===== src/rtl/sc_phase_generator_if.sv =====
// Two-phase switch-clock generator interface: run/length controls in, phases and status out.
// The master drives the controls; the generator (slave) drives the phase and status outputs.
interface sc_phase_generator_if #(
  parameter int CNT_W = 8
);
  logic             en;
  logic [CNT_W-1:0] phase_len;
  logic [CNT_W-1:0] dead_len;
  logic             phi1;
  logic             phi2;
  logic             running;
  logic             cycle_done;

  modport master (
    output en, phase_len, dead_len,
    input  phi1, phi2, running, cycle_done
  );

  modport slave (
    input  en, phase_len, dead_len,
    output phi1, phi2, running, cycle_done
  );
endinterface


===== src/rtl/sc_phase_generator.sv =====
// Non-overlapping phi1/phi2 generator for switched-capacitor filters; phi1 rises the cycle after en is sampled.
// No backpressure: en is level-sensitive and a started period always runs to completion.
module sc_phase_generator #(
  parameter int CNT_W = 8
) (
  input  logic                   clk,
  input  logic                   rst,
  sc_phase_generator_if.slave    pg
);

  typedef enum logic [2:0] {
    IDLE  = 3'd0,
    PH1   = 3'd1,
    DEAD1 = 3'd2,
    PH2   = 3'd3,
    DEAD2 = 3'd4
  } state_t;

  localparam logic [CNT_W-1:0] ONE = CNT_W'(1);

  state_t           state;
  state_t           nxt_state;
  logic [CNT_W-1:0] cnt;
  logic [CNT_W-1:0] nxt_cnt;
  logic [CNT_W-1:0] act_p;
  logic [CNT_W-1:0] act_d;
  logic [CNT_W-1:0] nxt_act_p;
  logic [CNT_W-1:0] nxt_act_d;
  logic [CNT_W-1:0] req_p;
  logic [CNT_W-1:0] req_d;
  logic             load;

  // Zero lengths are clamped to 1 so a phase or gap can never vanish.
  assign req_p = (pg.phase_len == '0) ? ONE : pg.phase_len;
  assign req_d = (pg.dead_len  == '0) ? ONE : pg.dead_len;

  always_comb begin
    nxt_state = state;
    nxt_cnt   = cnt;
    nxt_act_p = act_p;
    nxt_act_d = act_d;
    load      = 1'b0;
    if (state != IDLE && cnt != '0) begin
      nxt_cnt = cnt - ONE;
    end else begin
      case (state)
        IDLE:  load = pg.en;
        PH1: begin
          nxt_state = DEAD1;
          nxt_cnt   = act_d - ONE;
        end
        DEAD1: begin
          nxt_state = PH2;
          nxt_cnt   = act_p - ONE;
        end
        PH2: begin
          nxt_state = DEAD2;
          nxt_cnt   = act_d - ONE;
        end
        DEAD2: begin
          if (pg.en) begin
            load = 1'b1;
          end else begin
            nxt_state = IDLE;
            nxt_cnt   = '0;
          end
        end
        default: begin
          nxt_state = IDLE;
          nxt_cnt   = '0;
        end
      endcase
    end
    // Shadow lengths are captured only at a period boundary.
    if (load) begin
      nxt_state = PH1;
      nxt_act_p = req_p;
      nxt_act_d = req_d;
      nxt_cnt   = req_p - ONE;
    end
  end

  always_ff @(posedge clk or posedge rst) begin
    if (rst) begin
      state         <= IDLE;
      cnt           <= '0;
      act_p         <= ONE;
      act_d         <= ONE;
      pg.phi1       <= 1'b0;
      pg.phi2       <= 1'b0;
      pg.running    <= 1'b0;
      pg.cycle_done <= 1'b0;
    end else begin
      state         <= nxt_state;
      cnt           <= nxt_cnt;
      act_p         <= nxt_act_p;
      act_d         <= nxt_act_d;
      // Outputs are decoded from the next state so they sit on flops aligned with the state.
      pg.phi1       <= (nxt_state == PH1);
      pg.phi2       <= (nxt_state == PH2);
      pg.running    <= (nxt_state != IDLE);
      pg.cycle_done <= (nxt_state == DEAD2) && (nxt_cnt == '0);
    end
  end

endmodule


===== src/flat_wrapper.sv =====
// flat-port wrapper written by rule: the top's interface ports become plain ports
module sc_phase_generator_flat 
#(
  parameter int CNT_W = 8
)
  (clk, rst, pg_en, pg_phase_len, pg_dead_len, pg_phi1, pg_phi2, pg_running, pg_cycle_done);
  sc_phase_generator_if #(.CNT_W(CNT_W)) pg_i ();
  input  logic clk;
  input  logic rst;
  input wire logic [$bits(pg_i.en)-1:0] pg_en;
  input wire logic [$bits(pg_i.phase_len)-1:0] pg_phase_len;
  input wire logic [$bits(pg_i.dead_len)-1:0] pg_dead_len;
  output wire logic [$bits(pg_i.phi1)-1:0] pg_phi1;
  output wire logic [$bits(pg_i.phi2)-1:0] pg_phi2;
  output wire logic [$bits(pg_i.running)-1:0] pg_running;
  output wire logic [$bits(pg_i.cycle_done)-1:0] pg_cycle_done;
  assign pg_i.en = pg_en;
  assign pg_i.phase_len = pg_phase_len;
  assign pg_i.dead_len = pg_dead_len;
  assign pg_phi1 = pg_i.phi1;
  assign pg_phi2 = pg_i.phi2;
  assign pg_running = pg_i.running;
  assign pg_cycle_done = pg_i.cycle_done;
  sc_phase_generator #(.CNT_W(CNT_W)) u_core (.clk(clk), .rst(rst), .pg(pg_i));
endmodule

===== config.mk =====
export PLATFORM = asap7
export DESIGN_NAME = sc_phase_generator_flat
export DESIGN_NICKNAME = d
export VERILOG_FILES = /design/src/rtl/sc_phase_generator_if.sv /design/src/rtl/sc_phase_generator.sv /design/src/flat_wrapper.sv
export SDC_FILE = /design/constraint.sdc
export NUM_CORES = 1
export LEC_CHECK = 0
export ABC_AREA = 1
export BUFFER_PORTS_ARGS = -buffer_cell BUFx4_ASAP7_75t_R
export CORE_ASPECT_RATIO = 2
export CORE_MARGIN = 1.2
export CORE_UTILIZATION = 25
export CORNER = WC
export DETAILED_ROUTE_END_ITERATION = 10
export HOLD_SLACK_MARGIN = 3.0
export REMOVE_ABC_BUFFERS = 1
export SLEW_MARGIN = 10
export SYNTH_ARGS = -nofsm -noshare
export SYNTH_HDL_FRONTEND = slang
export SYNTH_SLANG_ARGS = --single-unit

===== constraint.sdc =====
# times in ps, capacitances in fF
create_clock -name clk -period 529 [get_ports clk]
set_input_delay 105.8 -clock clk [delete_from_list [all_inputs] [get_ports clk]]
set_output_delay 105.8 -clock clk [all_outputs]
set_load 5 [all_outputs]

Yosys cells after proc, flatten, opt, wreduce, memory -nomap -nowiden
Cells that the tools add are included.

Register bits: 31. Input bits: 19. Output and inout port bits: 4.

Add/sub/neg operators: 4. Eq/ne operators: 7. Muxes and demuxes: 13. Reduce and logical (&&, ||, !) cells: 10.

Operator list (count): 2-to-1 mux 8 bit (5); case mux 8 bit (4 select lines) (1); subtractor 8 x 1 -> 8 bit, second input constant (4); logical NOT 8 bit (3); case mux 3 bit (5 select lines) (1); equality test 3 x 2 -> 1 bit, second input constant (3); 2-to-1 mux 3 bit (3); nonzero test 8 bit (1); equality test 3 x 1 -> 1 bit, second input constant (2); equality test 3 bit, second input constant (2); nonzero test 3 bit (2); logical NOT 3 bit (1); logical AND 1 bit (2); 2-to-1 mux 1 bit (2); case mux 1 bit (2 select lines) (1); OR reduction 2 bit (1).

Longest topological paths before layout
Gate-level depths: netlist (run 1).

Depth after elaboration: 7. Depth in mapped cells: 14. Depth with buffers taken out: 13.

Worst setup path before layout (run 1)
OpenSTA, ideal clock, no wires.

Path type: reg-to-reg. Start point: register u_core.state[0]. End point: register u_core.pg.cycle_done (netlist name). Data arrival time: 473.1 ps. Data required time: 493.3 ps. Setup slack: 20.2 ps. Stages on the path, launching flop included: 14. Period minus slack after synthesis: 508.8 ps. Cell sequence: DFFASRHQNx1 > BUFx6f > NAND2x2 > NOR2x2 > INVx4 > NAND2x2 > NAND2x2 > BUFx4f > AOI21x1 > AOI21x1 > NAND2x1 > NOR2x1 > NAND3x1 > NOR2x1.

Cells in the longest elaborated chain, start to end: 7.

RTL lines: start: declaration (line sc_phase_generator.sv:21) `state_t state;`; start signal: assignment (line sc_phase_generator.sv:94) `state <= nxt_state;`; equality test 3 x 1 -> 1 bit / equality test 3 x 2 -> 1 bit (equally long branches) (line sc_phase_generator.sv:46) `case (state)`; OR reduction 2 bit (no line); case mux 8 bit (4 select lines) (line sc_phase_generator.sv:46); 2-to-1 mux 8 bit (line sc_phase_generator.sv:43) `if (state != IDLE && cnt != '0) begin`; 2-to-1 mux 8 bit (line sc_phase_generator.sv:75) `if (load) begin`; logical NOT 8 bit (line sc_phase_generator.sv:102) `pg.cycle_done <= (nxt_state == DEAD2) && (nxt_cnt == '0);`; logical AND 1 bit (*) (line sc_phase_generator.sv:102).

Every way passes the cells marked *; elsewhere a longest branch is shown, timed or not. A chain may end at the register's enable or synchronous reset.

Final worst setup path (run 1)
Start point: register u_core.state[2]. End point: register u_core.pg.cycle_done (netlist name).

Cells in the longest elaborated chain, start to end: 7.

RTL lines: equality test 3 x 1 -> 1 bit / equality test 3 x 2 -> 1 bit (equally long branches) (line sc_phase_generator.sv:46); OR reduction 2 bit (no line); case mux 8 bit (4 select lines) (line sc_phase_generator.sv:46); 2-to-1 mux 8 bit (line sc_phase_generator.sv:43); 2-to-1 mux 8 bit (*) (line sc_phase_generator.sv:75); named net u_core.nxt_cnt[7] (line sc_phase_generator.sv:24) `logic [CNT_W-1:0] nxt_cnt;`; logical NOT 8 bit (*) (line sc_phase_generator.sv:102); logical AND 1 bit (*) (line sc_phase_generator.sv:102).

Mark *: on every way through the listed nets, which the timed path passes. The rest lies on a longest branch.

==> flow_summary_export.csv, run 1 <==
group,metric,value,unit
place,dpl-instance-area,43.14,µm²
worst_setup_path,start_kind,"flop",
power,pwr-share-comb,68.6,%
worst_setup_path,rr_worst_depth,12,
final_layout,area.growth.synth_to_final,27.27,%
place,dp_cells,470,
power,total_power,0.4719,mW
power,p_sw_share,48.57,%
clocking,clock_latency,81,ps
drt,routedWlPerCell,1.612,µm
worst_setup_path,crit_required,580,ps
clocking,htreeDepth,2,
drt,ant_nets,0,
floorplanning,start_util,25.57,%
final_layout,fillers,682,
yosys,async_flop_share,100.0,%
yosys,synth_area,35.02,µm²
yosys,synth_top_cells_by_area,"DFFASRHQNx1, OAI21x1, NAND2x1, NOR2x1, AOI21x1",
timing,slew_headroom,60.46,%
timing,drv_slew,0,
global_routing,grt_max_degree,19,
final_layout,antenna_cells,0,
worst_setup_path,cp_cell_sequence,"AND2x4, NAND2x2, BUFx2, NAND2x1, AND2x2, NOR3x1, NAND3x1, AND2x2, OAI21x1, AOI21x1, OAI21x1, NOR2x1",
clocking,clock_path_buffers,2,
drt,drtIter0Drc,13,
worst_setup_path,rr_endpoint,"u_core.pg.cycle_done",
drt,remaining_drc_errors,0,
power,netSwitchingPower,0.2292,mW
worst_setup_path,slowest_stage,"DFFASRHQNx1",
timing,setup_tns,0,ps
place,gp_congestion,0.5183,
floorplanning,die_h,19.14,µm
global_routing,grt_pass1_wl,1223,µm
power,pwr-share-clk,8.7,%
yosys,netlist_instances,281,
drt,num_vias,2530,
worst_setup_path,reg2reg_setup_slack,18,ps
final_layout,final_area,44.57,µm²
floorplanning,die_w,10.77,µm
final_layout,drive_above_1_share,27.50,%
worst_setup_path,cpPeakStageDelay,114,ps
timing,min_period,511.1,ps
final_layout,num-nets-final,378,
run,maxCapViolations,0,
floorplanning,dieArea,206.1,µm²
timing,max_clock_freq,1956,MHz
global_routing,grt_pass1_vias,2544,
power,vdd_drop_max,2107,µV
yosys,syn_avg_cell_area,0.1246,µm²
clocking,path_clk_slew,28,ps
place,io_buffer_count,22,
timing,setup_viol,0,
floorplanning,num_rows,61,
drt,viasPerCell,5.249,
clocking,cts_buffers,5,
clocking,root_buffer,"BUFx4",
worst_setup_path,crit_type,"reg2reg",
yosys,yosysMostFrequentCell,"OAI21x1",
power,p_int,0.2423,mW
floorplanning,ioPinCount,23,
power,powerDensity,10590,nW/µm²
power,leakage,403.5,nW
yosys,seq_area_frac_synth,33.56,%
worst_hold_path,hold_class,"in2async",
place,hpwl,663.8,µm
clocking,cts_tree,"built",
timing,worst_pin_slew,126.5,ps
yosys,yosysUniqueCellTypes,25,
clocking,clkSinkCount,31,
global_routing,grt_usage,4.870,%
outcome,status,"complete, no violations",
drt,wirelength,777,µm
timing,finalHoldViolCount,0,
yosys,yosys.area.top_type,"DFFASRHQNx1",
yosys,synthTopCellsByCount,"OAI21x1, INVx1, NAND2x1, DFFASRHQNx1, NOR2x1",
power,seqPwrFrac,22.7,%
yosys,synth_ff_type,"DFFASRHQNx1",
yosys,netlist.area_leader.share,33.56,%
yosys,ys_warn_count,1,
floorplanning,design.core.area,137.0,µm²
drt,dr.pass1.iters,2,
worst_setup_path,r2r_start,"u_core.state[2]",
worst_setup_path,crit_path_max_fanout,5,
yosys,synth-seq-cells,31,
worst_setup_path,arrival,562,ps
global_routing,grt-ovfl-total,0,
timing,finClkSkew,5.273,ps
timing,period_share,96.62,%
final_layout,final_cells,482,
worst_setup_path,endpoint_kind,"flop",
timing,rsz0062_at_grt,"no",
## layout make-up
type	instances	area, µm²	share of cell area [%]
tie	31	1.356	3.042
tap	122	3.558	7.982
clock buffer	8	0.8602	1.930
timing repair buffer	49	4.418	9.912
multi-input combinational	199	20.65	46.32
sequential	31	11.75	26.37
inverter	42	1.983	4.449
## routing by layer
metal  track usage (%)  routed length, µm
M2               7.719                230
M3               12.40                497
M6                   0                  0
M7                   0                  0
M4              0.8610                 22
M5               2.088                 27
## power by group through the flow
stage / Clock, mW / Sequential (mW) / Combinational [mW]
after floorplan: 0 / 0.114 / 0.248
after global placement: 0 / 0.108 / 0.315
after detailed placement: 0 / 0.109 / 0.316
after CTS: 0.0417 / 0.107 / 0.318
after global routing: 0.0438 / 0.109 / 0.340
final: 0.0409 / 0.107 / 0.324
## sequential cells by signal (all words and copies together) (netlist names)
register              count
u_core.act_p              8
u_core.pg.phi2            1
u_core.pg.phi1            1
u_core.state              3
u_core.pg.running         1
u_core.cnt                8
u_core.pg.cycle_done      1
u_core.act_d              8
## worst max path at each step
| stage | startpoint | slack, ps | endpoint |
|---|---|---|---|
| final | u_core.state[2] | 18 | u_core.pg.cycle_done |
| after detailed placement | u_core.state[2] | -6 | u_core.pg.cycle_done |
| after CTS | u_core.state[2] | 1 | u_core.pg.cycle_done |
| after global placement | u_core.state[2] | 0.4 | u_core.pg.cycle_done |
| after global routing | u_core.cnt[3] | 2 | u_core.pg.cycle_done |
| after floorplan | u_core.state[1] | -153 | u_core.pg.cycle_done |
## critical path: cells and delay by family (launching register included)
kind | cells | cell delay, ps
AND/OR/NAND/NOR | 8 | 267
AO/OA/AOI/OAI | 3 | 61
buffers and inverters | 1 | 39
flip-flops | 1 | 114
## timing repair
action	CTS	global route
cloned	0	1
hold buffers	0	0
pin swaps	0	2
setup endpoints to repair	1	1
setup buffers	0	3
resized for setup	1	7
## kinds of logic (layout without fill, tap and decap cells)
| kind of cell | count (synthesis) | in the layout | share of synthesized area, % |
|---|---|---|---|
| simple gates | 107 | 108 | 29.81 |
| other cells | 1 | 31 | 0.1249 |
| flops | 31 | 31 | 33.56 |
| compound gates | 89 | 89 | 27.44 |
| buf+inv | 51 | 99 | 8.160 |
| xor+xnor | 2 | 2 | 0.9159 |
## through the flow
| step | hold WS, ps | setup slack, ps | utilization (%) |
|---|---|---|---|
| after global placement | 86.06 | 0.3972 | 31.50 |
| after detailed placement | 86.06 | -6.169 | 31.50 |
| after CTS | 63.49 | 1.188 | 32.14 |
| after global routing | 62.03 | 1.634 | 32.54 |
| final | 63.03 | 17.87 | 32.54 |
| after floorplan | 79.03 | -153.4 | - |
## layout by cell type, fill, tap and decap left out, drive strengths merged
cell	netlist	final
AND2	11	11
AND3	14	14
AO21	20	20
AOI21	16	16
BUF	9	57
DFFASRHQN	31	31
INV	42	42
NAND2	38	39
NAND3	7	7
NOR2	29	29
NOR3	2	2
OA21	13	13
OAI21	40	40
OR2	1	1
OR3	4	4
OR4	1	1
TIEHI	1	31
XOR2	2	2
No activity file was read; power rests on OpenSTA's default activity.
==> run 2, diff against run 1 <==
- BUFFER_PORTS_ARGS: -buffer_cell BUFx4_ASAP7_75t_R -> -buffer_cell BUFx2_ASAP7_75t_R
- CORE_ASPECT_RATIO: 2 -> 1.5
==> flow_summary_export.csv, run 2 (same netlist as run 1, synthesis figures left out) <==
group,metric,value,unit
place,hpwl,615.6,µm
timing,worst_pin_slew,224.5,ps
timing,finalHoldViolCount,0,
drt,remaining_drc_errors,0,
final_layout,drive_above_1_share,27.60,%
worst_setup_path,crit_type,"reg2reg",
timing,finClkSkew,5.345,ps
timing,period_share,96.30,%
worst_setup_path,crit_required,603,ps
worst_setup_path,endpoint_kind,"flop",
worst_setup_path,path_buf_inv,1,
clocking,root_buffer,"BUFx4",
final_layout,area.growth.synth_to_final,25.06,%
timing,layout_setup_ws,19.59,ps
place,gp_congestion,0.5595,
worst_setup_path,cpPeakStageDelay,103,ps
power,powerDensity,10890,nW/µm²
worst_setup_path,start_kind,"flop",
worst_setup_path,rr_endpoint,"u_core.pg.cycle_done",
timing,rsz0062_at_grt,"no",
clocking,clkSinkCount,31,
timing,setup_tns,0,ps
floorplanning,dieArea,203.8,µm²
run,maxCapViolations,0,
clocking,cts_tree,"built",
worst_hold_path,hold-path-cell-count,2,
timing,setup_viol,0,
worst_setup_path,worstSetupStartpoint,"u_core.cnt[4]",
worst_hold_path,holdPathEnd,"u_core.act_d[4]",
worst_setup_path,arrival,583,ps
timing,slew_headroom,29.85,%
final_layout,antenna_cells,0,
floorplanning,die_w,12.06,µm
power,p_sw_share,47.77,%
floorplanning,design.core.area,137.5,µm²
global_routing,grt-ovfl-total,0,
worst_setup_path,reg2reg_setup_slack,20,ps
drt,drtIter0Drc,38,
worst_hold_path,hold_class,"in2reg",
worst_setup_path,slowest_stage,"DFFASRHQNx1",
final_layout,final_common_cell,"BUFx2",
global_routing,grt_pass1_vias,2504,
power,total_power,0.4768,mW
worst_hold_path,worstHoldStart,"pg_dead_len[4]",
floorplanning,num_rows,53,
clocking,clock_latency,80,ps
global_routing,grt_usage,4.640,%
timing,drv_slew,0,
place,dp_cells,460,
worst_setup_path,crit_path_max_fanout,10,
final_layout,final_cell_mix,"BUFx2, OAI21x1, INVx1, NAND2x1",
final_layout,postLayoutCoreUtil,31.84,%
timing,min_period,509.4,ps
drt,wirelength,752,µm
drt,ant_nets,0,
power,netSwitchingPower,0.2278,mW
worst_setup_path,cp_cell_sequence,"NAND2x1, NOR2x1, NAND3x1, NAND2x2, BUFx3, NOR2x1, NOR2x1, NAND2x1, NOR2x1, NAND3x1, NOR2x1, NAND3x1, NOR2x1",
global_routing,grt_pass1_wl,1201,µm
place,io_buffer_count,22,
timing,hold_ws,58.63,ps
drt,viasPerCell,5.557,
power,p_int,0.2486,mW
outcome,status,"complete, no violations",
final_layout,num-nets-final,384,
worst_setup_path,rr_worst_depth,13,
place,dpl-instance-area,42.43,µm²
power,leakage,390.5,nW
clocking,htreeDepth,2,
power,vdd_drop_max,2043,µV
floorplanning,start_util,25.46,%
drt,dr.pass1.iters,6,
floorplanning,die_h,16.90,µm
power,pwr-share-clk,9.2,%
power,pwr-share-comb,68.3,%
floorplanning,ioPinCount,23,
place,place_worst_setup_slack,14.40,ps
final_layout,top_regs,"u_core.act_d x8, u_core.act_p x8, u_core.cnt x8",
final_layout,final_area,43.80,µm²
worst_setup_path,r2r_start,"u_core.cnt[4]",
clocking,path_clk_slew,32,ps
clocking,cts_buffers,5,
drt,routedWlPerCell,1.593,µm
power,seqPwrFrac,22.5,%
global_routing,grt_max_degree,32,
timing,max_clock_freq,1963,MHz
clocking,cts_hold_buffers,0,
final_layout,final_cells,472,
worst_setup_path,crit_family,"simple AND/OR/NAND/NOR gates",
clocking,clock_path_buffers,2,
drt,num_vias,2623,
worst_setup_path,cpMostUsedCell,"NOR2x1",
## run 2: cell count changes in the layout (fill, tap and decap cells not counted), moves of 2 or more
cell / delta
BUFx8: +2
BUFx3: +3
NAND2x2: -2
BUFx4: -22
BUFx2: +24
NAND2x1: +2
## run 2: layer usage
| layer | up-vias | GRT usage [%] | wire (µm) |
|---|---|---|---|
| M1 | 1046 | - | - |
| M2 | 1474 | 8.913 | 272 |
| M3 | 87 | 10.68 | 421 |
| M4 | 16 | 0.7888 | 34 |
| M5 | 0 | 1.898 | 23 |
| M6 | 0 | 0 | 0 |
| M7 | - | 0 | 0 |
## run 2: power groups by stage
stage,logic [mW],clock network [mW],registers [mW]
after floorplan,0.248,0,0.114
after CTS,0.322,0.0449,0.108
final,0.325,0.0439,0.107
after global placement,0.320,0,0.109
after global routing,0.342,0.0466,0.110
after detailed placement,0.321,0,0.109
## run 2: layout make-up
type | instances | area [µm²]
Fill cell | 694 | 93.75
Clock inverter | 1 | 0.08748
Timing Repair Buffer | 55 | 4.184
Multi-Input combinational cell | 199 | 20.51
Clock buffer | 7 | 0.8602
Sequential cell | 31 | 11.75
Inverter | 42 | 1.954
Tie cell | 31 | 1.356
Tap cell | 106 | 3.091
## run 2: worst register-to-register path: cells and delay by family (launching register included)
kind                   cells  stage delay [ps]
DFF                        1              103
and+or+nand+nor           12              354
buffers and inverters      1               49
## run 2: how the worst max path moves through the flow
stage | end | slack [ps] | cells past startpoint
after global placement | u_core.pg.cycle_done | 12 | 13
after detailed placement | u_core.pg.cycle_done | 14 | 13
after CTS | u_core.pg.cycle_done | 11 | 13
after global routing | u_core.pg.cycle_done | 1 | 13
final | u_core.pg.cycle_done | 20 | 13
after floorplan | u_core.pg.cycle_done | -153 | 12
## run 2: timing repair
action,4_1_cts,5_1_grt
setup endpoints to repair,0,2
setup buffers,0,3
gates resized for setup,0,5
==> run 3, diff against run 2 <==
- CORE_UTILIZATION: 25 -> 40
==> flow_summary_export.csv, run 3 (same netlist as run 1, synthesis figures left out) <==
group,metric,value,unit
place,dp_cells,429,
final_layout,final_common_cell,"BUFx2",
global_routing,grt-ovfl-total,0,
drt,drtIter0Drc,32,
run,maxCapViolations,0,
drt,remaining_drc_errors,0,
floorplanning,start_util,41.85,%
worst_hold_path,hold_class,"in2reg",
worst_setup_path,crit_type,"reg2reg",
clocking,root_buffer,"BUFx4",
final_layout,fillers,477,
floorplanning,die_h,13.86,µm
worst_setup_path,r2r_start,"u_core.state[1]",
global_routing,use_m4,1.320,%
power,total_power,0.4580,mW
clocking,htreeDepth,2,
global_routing,grt_pass1_vias,2424,
floorplanning,dieArea,139.1,µm²
final_layout,antenna_cells,0,
place,hpwl,570.3,µm
clocking,cts_tree,"built",
final_layout,top_regs,"u_core.act_d x8, u_core.act_p x8, u_core.cnt x8",
drt,dr.pass1.iters,4,
floorplanning,ioPinCount,23,
final_layout,final_cells,439,
place,io_buffer_count,22,
drt,dr_wl_m3,380,µm
final_layout,multi_input_area,20.46,µm²
drt,m2_length,249,µm
drt,num_vias,2518,
floorplanning,design.core.area,83.69,µm²
global_routing,grtUsagem2,12.19,%
timing,slew_headroom,33.87,%
floorplanning,num_rows,41,
worst_setup_path,reg2reg_setup_slack,15,ps
drt,routedWlPerCell,1.567,µm
power,leakage,382.1,nW
clocking,clock_path_buffers,2,
clocking,cts_hold_buffers,0,
worst_setup_path,rr_endpoint,"u_core.pg.cycle_done",
drt,viasPerCell,5.736,
timing,setup_viol,0,
worst_setup_path,crit_path_max_fanout,9,
timing,drv_slew,0,
timing,min_period,514.0,ps
timing,rsz0062_at_grt,"yes",
timing,period_share,97.17,%
global_routing,use_m3,14.01,%
worst_setup_path,rr_worst_depth,12,
timing,finalHoldViolCount,0,
final_layout,final_cell_mix,"BUFx2, OAI21x1, INVx1, NAND2x1",
final_layout,num-nets-final,375,
clocking,path_clk_slew,33,ps
global_routing,grt_pass1_wl,1100,µm
worst_setup_path,endpoint_kind,"flop",
final_layout,area.growth.synth_to_final,21.07,%
floorplanning,die_w,10.04,µm
global_routing,grt_max_degree,32,
worst_hold_path,holdPathEnd,"u_core.act_p[6]",
power,vdd_drop_max,3020,µV
worst_hold_path,worstHoldStart,"pg_phase_len[6]",
timing,hold_ws,58.72,ps
worst_hold_path,hold-path-cell-count,2,
timing,worst_pin_slew,211.6,ps
worst_setup_path,start_kind,"flop",
clocking,clock_latency,80,ps
place,gp_congestion,0.5887,
power,powerDensity,10800,nW/µm²
global_routing,busiest_layer,"M3",
drt,wl_m4,34,µm
final_layout,postLayoutCoreUtil,50.66,%
clocking,cts_buffers,5,
outcome,status,"complete, no violations",
drt,wirelength,688,µm
final_layout,ff_latch_area,11.75,µm²
worst_setup_path,crit_required,601,ps
timing,finClkSkew,5.190,ps
clocking,clkSinkCount,31,
timing,max_clock_freq,1945,MHz
worst_setup_path,arrival,586,ps
global_routing,grt_usage,6.244,%
final_layout,drive_above_1_share,25.49,%
drt,ant_nets,0,
-- run 3: layout make-up --
class	count	area share, %
Clock buffer	6	1.685
Clock inverter	2	0.4127
Inverter	42	4.608
Multi-Input combinational cell	199	48.25
Sequential cell	31	27.72
Tap cell	82	5.640
Tie cell	31	3.198
Timing Repair Buffer	46	8.494
-- run 3: critical path, stage by stage (launching register included) --
cell and delay (ps):
DFFASRHQNx1 103, INVx2 49, NOR2x2 45, INVx4 25, NAND2x2 29, NAND2x2 50, BUFx6f 48, OA21x2 38
OAI21x1 20, OAI21x1 18, NOR2x1 25, NAND3x1 29, NOR2x1 21
-- run 3: per-stage QoR --
step	worst slack, ps	setup TNS, ps	cell area (µm²)
2_1_floorplan	-153.4	-1064	35.41
3_3_place_gp	11.69	0	41.33
3_5_place_dp	9.982	0	41.33
4_1_cts	7.619	0	42.22
5_1_grt	-4.174	-4.174	42.40
6_report	14.96	0	42.40
-- run 3: worst max-delay path by stage --
stage | start | endpoint | slack (ps) | cells after the start
final | u_core.state[1] | u_core.pg.cycle_done | 15 | 12
after global routing | u_core.cnt[4] | u_core.pg.cycle_done | -4 | 12
after CTS | u_core.state[2] | u_core.pg.cycle_done | 8 | 12
after detailed placement | u_core.state[2] | u_core.pg.cycle_done | 10 | 12
after global placement | u_core.state[2] | u_core.pg.cycle_done | 12 | 12
after floorplan | u_core.state[1] | u_core.pg.cycle_done | -153 | 12
-- run 3: per-layer routing --
layer  share of wire (%)  up-vias
M2                    36     1393
M6                     0        0
M4                   4.9       18
M3                    55       79
M1                     -     1028
M5                   3.3        0
M7                     0        -
-- run 3: timing repair --
item,CTS,global route
resized for setup,0,1
setup buffers,0,1
setup endpoints to repair,0,2
-- run 3: report_power, final --
part	internal [mW]	switching [mW]
logic	0.124	0.185
clock network	0.0210	0.0202
registers	0.0900	0.0167
